### src/rtl/receptor_serial.sv
// Serial frame receiver: collects WIDTH bits (LSB first) between an inicio strobe and
// the last bit_en, then presents the word on dado with a valid/ack handshake.
module receptor_serial #(
    parameter int WIDTH = 8
) (
    input  logic             clk,
    input  logic             rst,
    input  logic             inicio,
    input  logic             bit_in,
    input  logic             bit_en,
    input  logic             ack,
    output logic [WIDTH-1:0] dado,
    output logic             dado_valido,
    output logic             ocupado,
    output logic             aborto,
    output logic             overrun
);

    localparam int CW = (WIDTH > 1) ? $clog2(WIDTH) : 1;
    localparam logic [CW-1:0] LAST_BIT = CW'(WIDTH - 1);

    typedef enum logic {
        ESPERA = 1'b0,
        RECEBE = 1'b1
    } estadoType;

    estadoType        estado;
    logic [CW-1:0]    bitCnt;
    logic [WIDTH-1:0] shiftReg;
    logic [WIDTH-1:0] nextWord;
    logic             lastBit;

    assign nextWord = {bit_in, shiftReg[WIDTH-1:1]};
    assign lastBit  = (bitCnt == LAST_BIT);
    assign ocupado  = (estado == RECEBE);

    always_ff @(posedge clk) begin
        if (rst) begin
            estado      <= ESPERA;
            bitCnt      <= '0;
            shiftReg    <= '0;
            dado        <= '0;
            dado_valido <= 1'b0;
            aborto      <= 1'b0;
            overrun     <= 1'b0;
        end else begin
            aborto <= 1'b0;
            // Consumption; a completion later in this block re-asserts dado_valido.
            if (ack && dado_valido)
                dado_valido <= 1'b0;

            case (estado)
                ESPERA: begin
                    if (inicio) begin
                        estado <= RECEBE;
                        bitCnt <= '0;
                    end
                end
                RECEBE: begin
                    if (inicio) begin
                        bitCnt <= '0;
                        aborto <= 1'b1;
                    end else if (bit_en) begin
                        shiftReg <= nextWord;
                        if (lastBit) begin
                            dado        <= nextWord;
                            dado_valido <= 1'b1;
                            bitCnt      <= '0;
                            estado      <= ESPERA;
                            if (dado_valido && !ack)
                                overrun <= 1'b1;
                        end else begin
                            bitCnt <= bitCnt + 1'b1;
                        end
                    end
                end
                default: estado <= ESPERA;
            endcase
        end
    end

endmodule
### config.mk
export PLATFORM = ihp-sg13g2
export DESIGN_NAME = receptor_serial
export DESIGN_NICKNAME = d
export VERILOG_FILES = /design/src/rtl/receptor_serial.sv
export SDC_FILE = /design/constraint.sdc
export NUM_CORES = 1
export LEC_CHECK = 0
export BUFFER_PORTS_ARGS = -buffer_cell sg13g2_buf_2
export CAP_MARGIN = 20
export CORE_AREA = 35 35 98 101
export CTS_CLUSTER_SIZE = 4
export DETAILED_ROUTE_END_ITERATION = 10
export DIE_AREA = 0 0 133 136
export GPL_TIMING_DRIVEN = 0
export PLACE_DENSITY = 0.7
export SYNTH_ARGS = -nofsm -noshare
export SYNTH_HDL_FRONTEND = slang
export SYNTH_SLANG_ARGS = --single-unit
### constraint.sdc
create_clock -name clk -period 1.4 [get_ports clk]
set_input_delay 0.14 -clock clk [delete_from_list [all_inputs] [get_ports clk]]
set_output_delay 0.14 -clock clk [all_outputs]
set_load 0.1 [all_outputs]
==> results.py, run 1 <==
metrics = {
    "power": {
        "share_comb_of_total_power_pct": 4.4,
        "power.ir.vdd_worst_mv": 5.12,
        "power.clock.fraction_pct": 18.3,
        "p_seq_share_pct": 77.3,
        "net-switching-power_uw": 162,
        "switching_share_pct": 14.7,
        "power_leakage_nw": 107,
        "p_int_uw": 940,
        "pwrdens_nw_per_um2": 498,
    },
    "detailed_routing": {
        "dr_total_vias": 662,
        "detailroute.wirelength.metal3_mm": 1.33,
        "vias_per_cell": 4.90,
        "first_pass_iters": 4,
        "number_of_nets_with_antenna_violations_after_routing": 0,
        "wl_metal2_mm": 1.59,
        "highest_layer": "Metal4",
        "drt-initial-drc-count": 46,
        "routed-wl-metal4_um": 15,
        "drt-total-wl_mm": 2.93,
        "drcViolationCount": 0,
        "wl_per_cell_um": 21.7,
    },
    "worst_setup_path": {
        "critical_path.max_stage_delay_ns": 0.26,
        "worstPathMaxFanout": 8,
        "worst_setup_path_start_kind": "register",
        "r2r_cells": 5,
        "arrival_ns": 1.30,
        "timing.critical_path.to_type": "register",
        "critical-path-slowest-cell": "dfrbpq_1",
        "worst-setup-path-type": "reg2reg",
        "ordered_cell_list_for_the_critical_path": "nand3b_1 -> buf_4 -> buf_1 -> nor2_2 -> mux2_1",
        "critical_path_required_ns": 1.48,
    },
    "yosys": {
        "synthDominantCellAreaShare_pct": 59.2,
        "synth_largest_area_cell": "dfrbpq_1",
        "post-synth-top-count-cell": "dfrbpq_1",
        "yosysWarnings": 1,
        "synth_area_per_cell_um2": 21.2,
        "postSynth.topFlopCell": "dfrbpq_1",
        "post_synth_main_area_contributors": "dfrbpq_1, mux2_1, nor2b_1",
        "seq_area_frac_synth_pct": 59.2,
        "post_synth_num_cell_types": 22,
        "ys_top_cells_by_count": "dfrbpq_1, nor2b_1, mux2_1",
        "synth-seq-cells": 22,
        "syn_area_um2": 1820,
        "synthesis.instances": 86,
    },
    "die": {
        "die_width_um": 133,
        "dieArea_um2": 18100,
        "initial_core_util_pct": 47.9,
        "boundaryPins": 18,
        "floorplan.core_area_um2": 3800,
        "floorplan.rows": 16,
        "number_of_well_taps": 0,
        "die_h_um": 136,
    },
    "placement": {
        "place.gp.congestion": 0.491,
        "placement.cell_area_um2": 2160,
        "placed_cells_incl_taps": 128,
        "hpwlAfterDp_mm": 2.40,
        "place_ws_ns": 0.198,
        "port_bufs": 17,
    },
    "timing": {
        "maximum_achievable_frequency_ghz": 0.820,
        "finalSetupViolCount": 0,
        "max_fanout_violation_count": 0,
        "finClkSkew_ns": 0.00751,
        "finalHoldViolCount": 0,
        "final_slew_viol_count": 0,
        "maxSlewHeadroom_pct": 90.1,
        "grt_setup_unrepaired": "false",
        "period_minus_slack_ns": 1.22,
        "final.setup.tns_ns": 0,
        "worst-slew-pin-transition_ns": 0.248,
        "finalCritPeriodShare_pct": 87.1,
        "layout_setup_ws_ns": 0.181,
    },
    "clock_network": {
        "cts-buffers-inserted": 5,
        "cts.hold.buffers_added": 0,
        "clock_sinks": 22,
        "cts_clock_pin_slew_for_the_worst_setup_and_hold_paths_ns": 0.06,
        "clock_latency_at_the_later_pin_of_the_worst_skew_pair_ns": 0.19,
        "cts.htree.levels": 2,
        "post_cts.repair.setup_buffers": 0,
        "clk_path_buf_depth": 2,
        "cts_resized": 0,
        "cts_root_buffer": "buf_2",
        "cts_tree": "done",
    },
    "flow_run": {
        "drv.max_cap_violation_count": 0,
    },
    "global_route": {
        "initial_antenna_violation_count": 0,
        "grt_first_pass_wirelength_mm": 4.51,
        "gr-total-overflow": 0,
        "grt_pass1_vias": 714,
        "grt_use_total_pct": 2.37,
        "grt_start_max_net_pins": 9,
    },
    "cells_and_area": {
        "finalNetCount": 141,
        "fin_cells": 135,
        "final_util_pct": 58.2,
        "post_route_cells_drive_above_1_share_pct": 17.8,
        "n_antenna_cell": 0,
        "finalInstanceArea_um2": 2210,
        "area_growth_pct": 21.5,
    },
    "outcome": {
        "outcome": "finished, final reports clean",
    },
    "worst_hold_path": {
        "hold_path_class": "in2reg",
        "whs_path_depth": 2,
    },
}
==> power groups by stage <==
stage	clock, mW	combinational (mW)	sequential [mW]
final	0.201	0.0486	0.851
after global placement	0	0.0457	0.867
after CTS	0.216	0.0484	0.850
after detailed placement	0	0.0483	0.867
after global routing	0.233	0.0538	0.849
after floorplan	0	0.0227	0.876
==> critical path: cells and delay by family, from the launching register on <==
kind          cells  cell delay (ns)
buf+inv           2             0.27
flops             1             0.26
mux               1             0.22
simple gates      2             0.36
==> cell families (layout without fill, tap and decap cells) <==
logic type             count (synthesis)  in the layout  synth area share, %
AND/OR/NAND/NOR                       38             38                 19.5
buffers and inverters                  4             32                 1.89
other                                  1             22                0.398
multiplexers                          15             15                 14.9
XOR/XNOR                               3              3                 2.39
flip-flops                            22             22                 59.2
AO/OA/AOI/OAI                          3              3                 1.69
==> routing by layer <==
layer | global-route usage [%] | up-vias
Metal4 | 0 | 0
Metal5 | 0 | -
Metal2 | 5.86 | 275
Metal3 | 3.85 | 6
Metal1 | - | 381
==> state kept, by name, summed over array words and instances (netlist names) <==
register,flops
aborto,1
bitCnt,3
dado,8
dado_valido,1
ocupado,1
overrun,1
shiftReg,7
==> area by class of cell <==
type                    count  area [µm²]
tie cells                  22         160
plain buffers               3        29.0
multi-input cells          59         702
clock inverters             2        10.9
inverters                   1        5.44
repair buffers             21         183
flip-flops and latches     22        1080
fillers                   213        1590
clock buffers               5        45.4
==> final timing paths <==
| check | startpoint | end | slack (ns) |
|---|---|---|---|
| worst min-delay path | inicio | bitCnt[0]$_SDFFE_PP0P_ | 0.11 |
| worst max-delay path | ocupado$_SDFF_PP0_ | dado[3]$_SDFFE_PP0P_ | 0.18 |
| worst min register to register | overrun$_SDFFE_PP0P_ | overrun$_SDFFE_PP0P_ | 0.32 |
| worst max register to register | ocupado$_SDFF_PP0_ | dado[3]$_SDFFE_PP0P_ | 0.18 |
==> per-stage QoR <==
stage / hold slack (ns) / power (mW)
5_1_grt: 0.0880 / 1.14
3_5_place_dp: 0.303 / 0.915
2_1_floorplan: 0.199 / 0.899
4_1_cts: 0.0908 / 1.11
3_3_place_gp: 0.301 / 0.912
6_report: 0.108 / 1.10
==> cell usage in the layout (no fill, tap or decap) <==
master and n:
nand4_1 2, nor2b_1 16, nand2_1 1, buf_2 22, buf_1 6, o21ai_1 1, a21oi_1 1, tiehi 22
xor2_1 3, nor2_1 1, and3_1 1, nor2_2 1, dfrbpq_1 22, mux2_1 15, nor3_1 3, nor4_1 1
nand3_1 2, and2_1 8, nand2b_1 1, inv_1 3, nand3b_1 1, buf_4 1, a21o_1 1
(Power assumes the default switching activity.)
==> inputs of run 2 (changes only) <==
- ABC_AREA: unset -> 1
- CAP_MARGIN: 20 -> unset
- CTS_CLUSTER_SIZE: 4 -> unset
- PLACE_DENSITY: 0.7 -> 0.71
==> run 2 against run 1 <==
Non-clock buffer count rose by 2. Area after synthesis rose by 2.8%. Synthesized cell count rose by 33%. Setup slack got worse by 0.053 ns. Highest routed layer unchanged. Power rose by 4.5%. Die area did not move. Cell count rose by 21%. Wire length rose by 14%. Largest power group unchanged. Via count rose by 21%. Largest cell class unchanged. Register-to-register slack got worse by 0.05 ns.
==> results.py, run 2 <==
metrics = {
    "clock_network": {
        "cts_tree": "done",
        "cts_root_buffer": "buf_2",
        "cts.htree.levels": 2,
        "cts_clock_pin_slew_for_the_worst_setup_and_hold_paths_ns": 0.07,
        "cts_resized": 0,
        "cts-buffers-inserted": 5,
        "post_cts.repair.setup_buffers": 0,
        "cts.hold.buffers_added": 0,
        "clock_sinks": 22,
        "clock_latency_at_the_later_pin_of_the_worst_skew_pair_ns": 0.20,
        "clk_path_buf_depth": 2,
    },
    "timing": {
        "grt_setup_unrepaired": "false",
        "finClkSkew_ns": 0.00898,
        "maximum_achievable_frequency_ghz": 0.786,
        "final_slew_viol_count": 0,
        "hold_slack_ns": 0.0868,
        "layout_setup_ws_ns": 0.127,
        "max_fanout_violation_count": 0,
        "maxSlewHeadroom_pct": 91.3,
        "period_minus_slack_ns": 1.27,
        "finalCritPeriodShare_pct": 90.9,
        "final.setup.tns_ns": 0,
        "finalHoldViolCount": 0,
        "worst-slew-pin-transition_ns": 0.219,
        "finalSetupViolCount": 0,
    },
    "cells_and_area": {
        "top_register": "dado",
        "highest_count_cells_in_the_layout_ignoring_fill_and_taps": "dfrbpq_1, tiehi, buf_2",
        "final_util_pct": 59.7,
        "register_area_um2": 1080,
        "finalInstanceArea_um2": 2270,
        "biggestRegsByFlops": "dado (8), shiftReg (7), bitCnt (3)",
        "post_route_cells_drive_above_1_share_pct": 24.4,
        "layout.filler_cells": 211,
        "multi_input_comb_area_um2": 635,
        "finalNetCount": 170,
        "n_antenna_cell": 0,
        "area_growth_pct": 21.3,
        "largest_reg_flops": 8,
    },
    "yosys": {
        "syn_area_um2": 1870,
        "post_synth_main_area_contributors": "dfrbpq_1, nor2_1, nor2_2",
        "postSynth.topFlopCell": "dfrbpq_1",
        "post-synth-top-count-cell": "dfrbpq_1",
        "yosysWarnings": 1,
        "synth-seq-cells": 22,
        "synth_largest_area_cell": "dfrbpq_1",
        "synthesis.instances": 114,
        "synth_area_per_cell_um2": 16.4,
        "synthDominantCellAreaShare_pct": 57.6,
        "ys_top_cells_by_count": "dfrbpq_1, nor2_1, inv_1",
        "seq_area_frac_synth_pct": 57.6,
        "post_synth_num_cell_types": 18,
    },
    "worst_setup_path": {
        "critical_path_required_ns": 1.48,
        "arrival_ns": 1.35,
        "worstPathMaxFanout": 8,
        "worst-setup-path-type": "reg2reg",
        "timing.critical_path.to_type": "register",
        "worst_setup_path_start_kind": "register",
    },
    "detailed_routing": {
        "drcViolationCount": 0,
        "first_pass_iters": 4,
        "vias_per_cell": 4.90,
        "number_of_nets_with_antenna_violations_after_routing": 0,
        "wl_per_cell_um": 20.4,
        "drt-initial-drc-count": 41,
        "dr_total_vias": 804,
        "drt-total-wl_mm": 3.35,
    },
    "global_route": {
        "gr-total-overflow": 0,
        "grt_pass1_vias": 813,
        "initial_antenna_violation_count": 0,
        "grt_use_total_pct": 2.57,
        "grt_start_max_net_pins": 9,
        "grt_first_pass_wirelength_mm": 4.92,
    },
    "placement": {
        "place_ws_ns": 0.168,
        "port_bufs": 17,
        "hpwlAfterDp_mm": 2.63,
        "place.gp.congestion": 0.484,
        "placement.cell_area_um2": 2220,
    },
    "die": {
        "initial_core_util_pct": 49.2,
        "floorplan.core_area_um2": 3800,
        "number_of_well_taps": 0,
        "die_h_um": 136,
        "die_width_um": 133,
        "dieArea_um2": 18100,
        "floorplan.rows": 16,
        "boundaryPins": 18,
    },
    "flow_run": {
        "drv.max_cap_violation_count": 0,
    },
    "power": {
        "power_leakage_nw": 104,
        "pwrdens_nw_per_um2": 507,
        "power.ir.vdd_worst_mv": 7.29,
    },
    "worst_hold_path": {
        "hold_path_class": "in2reg",
    },
    "outcome": {
        "outcome": "finished, final reports clean",
    },
}
[run 2: cell count changes in the layout (fill, tap and decap cells not counted), moves of 9 or more]
cell     before  now
inv_1         3   14
mux2_1       15    0
nand2_1       1   11
nor2b_1      16    2
nor2_1        1   18
nor2_2        1   10
[run 2: metrics by stage]
| stage | std cells | power [mW] |
|---|---|---|
| 2_1_floorplan | 135 | 0.933 |
| 3_3_place_gp | 152 | 0.950 |
| 3_5_place_dp | 157 | 0.954 |
| 4_1_cts | 164 | 1.16 |
| 5_1_grt | 164 | 1.18 |
| 6_report | 164 | 1.15 |
[run 2: per-layer routing]
metal / up-vias / global-route usage [%] / wire length (µm)
Metal5: - / 0 / 0
Metal4: 0 / 0 / 105
Metal3: 18 / 4.05 / 1400
Metal2: 332 / 6.52 / 1840
Metal1: 454 / - / -
[run 2: power by group]
group / internal [mW] / total (mW) / switching [mW]
Clock: 0.0758 / 0.213 / 0.137
Sequential: 0.861 / 0.867 / 0.00604
Combinational: 0.0215 / 0.0712 / 0.0496
[run 2: cells by family after synthesis]
kind of cell / synth area share [%]
buffers and inverters: 8.14
AOI/OAI and AO/OA: 8.72
and+or+nand+nor: 25.2
DFF: 57.6
other: 0.388
[run 2: layout make-up]
cell class | instances | share of cell area [%]
plain buffers | 4 | 3.04
clock buffers | 5 | 2.00
clock inverters | 2 | 0.479
inverters | 14 | 3.67
multi-input cells | 73 | 28.0
flip-flops and latches | 22 | 47.4
tie cells | 22 | 7.03
repair buffers | 22 | 8.39
[run 2: worst paths after layout]
path / endpoint / slack [ns] / startpoint / cells after the start
worst max-delay path: dado[5]$_SDFFE_PP0P_ / 0.13 / bitCnt[0]$_SDFFE_PP0P_ / 9
worst min-delay path: overrun$_SDFFE_PP0P_ / 0.09 / rst / 2
worst max register to register: dado[5]$_SDFFE_PP0P_ / 0.13 / bitCnt[0]$_SDFFE_PP0P_ / 9
worst min register to register: overrun$_SDFFE_PP0P_ / 0.30 / overrun$_SDFFE_PP0P_ / 2
[run 2: worst max-delay path, cell delays in order, from the launching register on]
cell	delay, ns
dfrbpq_1	0.24
nand2_2	0.09
nor2b_2	0.06
buf_4	0.10
buf_1	0.17
inv_2	0.08
nor2_2	0.08
buf_1	0.17
nor2_1	0.09
nor2_2	0.07
==> inputs of run 3 (changes only) <==
- CORE_AREA: 35 35 98 101 -> 25 25 88 91
- DIE_AREA: 0 0 133 136 -> 0 0 113 116
==> run 3 against run 2 <==
Utilization fell by 3.1 points. Clock skew barely moved. Clock power barely moved. Via count rose by 0.75%. Register-to-register slack improved by 0.04 ns. First-iteration DRC count fell by 17%. Largest cell class unchanged. Critical path depth did not move.
==> results.py, run 3 (same netlist as run 2, synthesis figures left out) <==
metrics = {
    "power": {
        "power_leakage_nw": 117,
        "pwrdens_nw_per_um2": 508,
        "power_mw": 1.15,
        "power.ir.vdd_worst_mv": 3.27,
    },
    "die": {
        "initial_core_util_pct": 46.7,
        "floorplan.core_area_um2": 4010,
        "number_of_well_taps": 0,
        "floorplan.rows": 17,
        "boundaryPins": 18,
        "die_width_um": 113,
        "dieArea_um2": 13100,
        "die_h_um": 116,
    },
    "cells_and_area": {
        "n_antenna_cell": 0,
        "finalNetCount": 170,
        "post_route_cells_drive_above_1_share_pct": 24.4,
        "biggestRegsByFlops": "dado (8), shiftReg (7), bitCnt (3)",
        "largest_reg_flops": 8,
        "top_register": "dado",
        "highest_count_cells_in_the_layout_ignoring_fill_and_taps": "dfrbpq_1, tiehi, buf_2",
        "layout.filler_cells": 232,
        "finalInstanceArea_um2": 2270,
        "area_growth_pct": 21.3,
    },
    "detailed_routing": {
        "drt-initial-drc-count": 34,
        "vias_per_cell": 4.94,
        "first_pass_iters": 4,
        "drt-total-wl_mm": 3.10,
        "drcViolationCount": 0,
        "number_of_nets_with_antenna_violations_after_routing": 0,
        "dr_total_vias": 810,
        "wl_per_cell_um": 18.9,
    },
    "worst_setup_path": {
        "critical-path-slowest-cell": "dfrbpq_1",
        "ordered_cell_list_for_the_critical_path": "nand2_2 -> nor2b_2 -> buf_4 -> buf_1 -> inv_2 -> nor2_2 -> buf_1 -> nor2_1 -> nor2_2",
        "critical_path_required_ns": 1.49,
        "arrival_ns": 1.32,
        "timing.critical_path.to_type": "register",
        "worstPathMaxFanout": 8,
        "r2r_setup_slack_ns": 0.17,
        "reg2reg_from": "bitCnt[0]$_SDFFE_PP0P_",
        "critical_path.max_stage_delay_ns": 0.23,
        "critical_path.startpoint": "bitCnt[0]$_SDFFE_PP0P_",
        "worst_setup_path_start_kind": "register",
        "worst-setup-path-type": "reg2reg",
    },
    "outcome": {
        "outcome": "finished, final reports clean",
    },
    "placement": {
        "place.gp.congestion": 0.476,
        "hpwlAfterDp_mm": 2.44,
        "port_bufs": 17,
        "placement.cell_area_um2": 2220,
    },
    "clock_network": {
        "cts.hold.buffers_added": 0,
        "cts_tree": "done",
        "cts_root_buffer": "buf_2",
        "cts.htree.levels": 2,
        "cts_resized": 0,
        "post_cts.repair.setup_buffers": 0,
        "clk_path_buf_depth": 2,
        "cts_clock_pin_slew_for_the_worst_setup_and_hold_paths_ns": 0.07,
        "clock_latency_at_the_later_pin_of_the_worst_skew_pair_ns": 0.21,
        "cts-buffers-inserted": 5,
        "clock_sinks": 22,
    },
    "timing": {
        "final_slew_viol_count": 0,
        "maximum_achievable_frequency_ghz": 0.810,
        "final.setup.tns_ns": 0,
        "max_fanout_violation_count": 0,
        "grt_setup_unrepaired": "false",
        "maxSlewHeadroom_pct": 91.3,
        "finalSetupViolCount": 0,
        "finalCritPeriodShare_pct": 88.2,
        "worst-slew-pin-transition_ns": 0.218,
        "finClkSkew_ns": 0.00920,
        "finalHoldViolCount": 0,
        "period_minus_slack_ns": 1.23,
    },
    "worst_hold_path": {
        "hold_path_class": "in2reg",
        "hold_start": "rst",
    },
    "flow_run": {
        "drv.max_cap_violation_count": 0,
    },
    "global_route": {
        "grt_use_total_pct": 3.71,
        "initial_antenna_violation_count": 0,
        "gr-total-overflow": 0,
        "grt_pass1_vias": 815,
        "grt_start_max_net_pins": 9,
        "grt_first_pass_wirelength_mm": 5.09,
    },
}
## run 3: worst paths after layout
path | endpoint | cells past startpoint
setup reg to reg | dado[0]$_SDFFE_PP0P_ | 9
setup / recovery | dado[0]$_SDFFE_PP0P_ | 9
hold reg to reg | shiftReg[5]$_SDFFE_PP0P_ | 2
hold / removal | shiftReg[2]$_SDFFE_PP0P_ | 2
## run 3: final cells by class
cell class | count | area [µm²] | area share (%)
clock inverter | 2 | 10.9 | 0.479
buffer | 4 | 68.9 | 3.04
sequential | 22 | 1080 | 47.4
tie | 22 | 160 | 7.03
timing repair buffer | 22 | 191 | 8.39
multi-input combinational | 73 | 635 | 28.0
inverter | 14 | 83.5 | 3.67
clock buffer | 5 | 45.4 | 2.00
## run 3: routing by layer
layer	up-vias	wire, µm	GRT usage (%)
Metal3	12	1190	5.12
Metal2	343	1870	10.2
Metal1	455	-	-
Metal4	0	45	0
Metal5	-	0	0
## run 3: metrics by stage
step / util, % / hold WS, ns / setup slack [ns] / cells
after CTS: 56.7 / 0.0912 / 0.135 / 164
after floorplan: - / 0.193 / 0.209 / 135
after detailed placement: 55.2 / 0.289 / 0.163 / 157
after global routing: 56.7 / 0.0635 / 0.00709 / 164
after global placement: 54.3 / 0.278 / 0.445 / 152
final: 56.7 / 0.0962 / 0.165 / 164
## run 3: worst max-delay path, delay by kind of cell (launching register included)
kind | cells | cell delay (ns)
buffers and inverters | 4 | 0.52
DFF | 1 | 0.23
and+or+nand+nor | 5 | 0.37
## run 3: report_power, final
| group | internal (mW) | switching [mW] |
|---|---|---|
| Clock | 0.0758 | 0.140 |
| Combinational | 0.0215 | 0.0493 |
| Sequential | 0.861 | 0.00578 |
| Total | 0.958 | 0.195 |
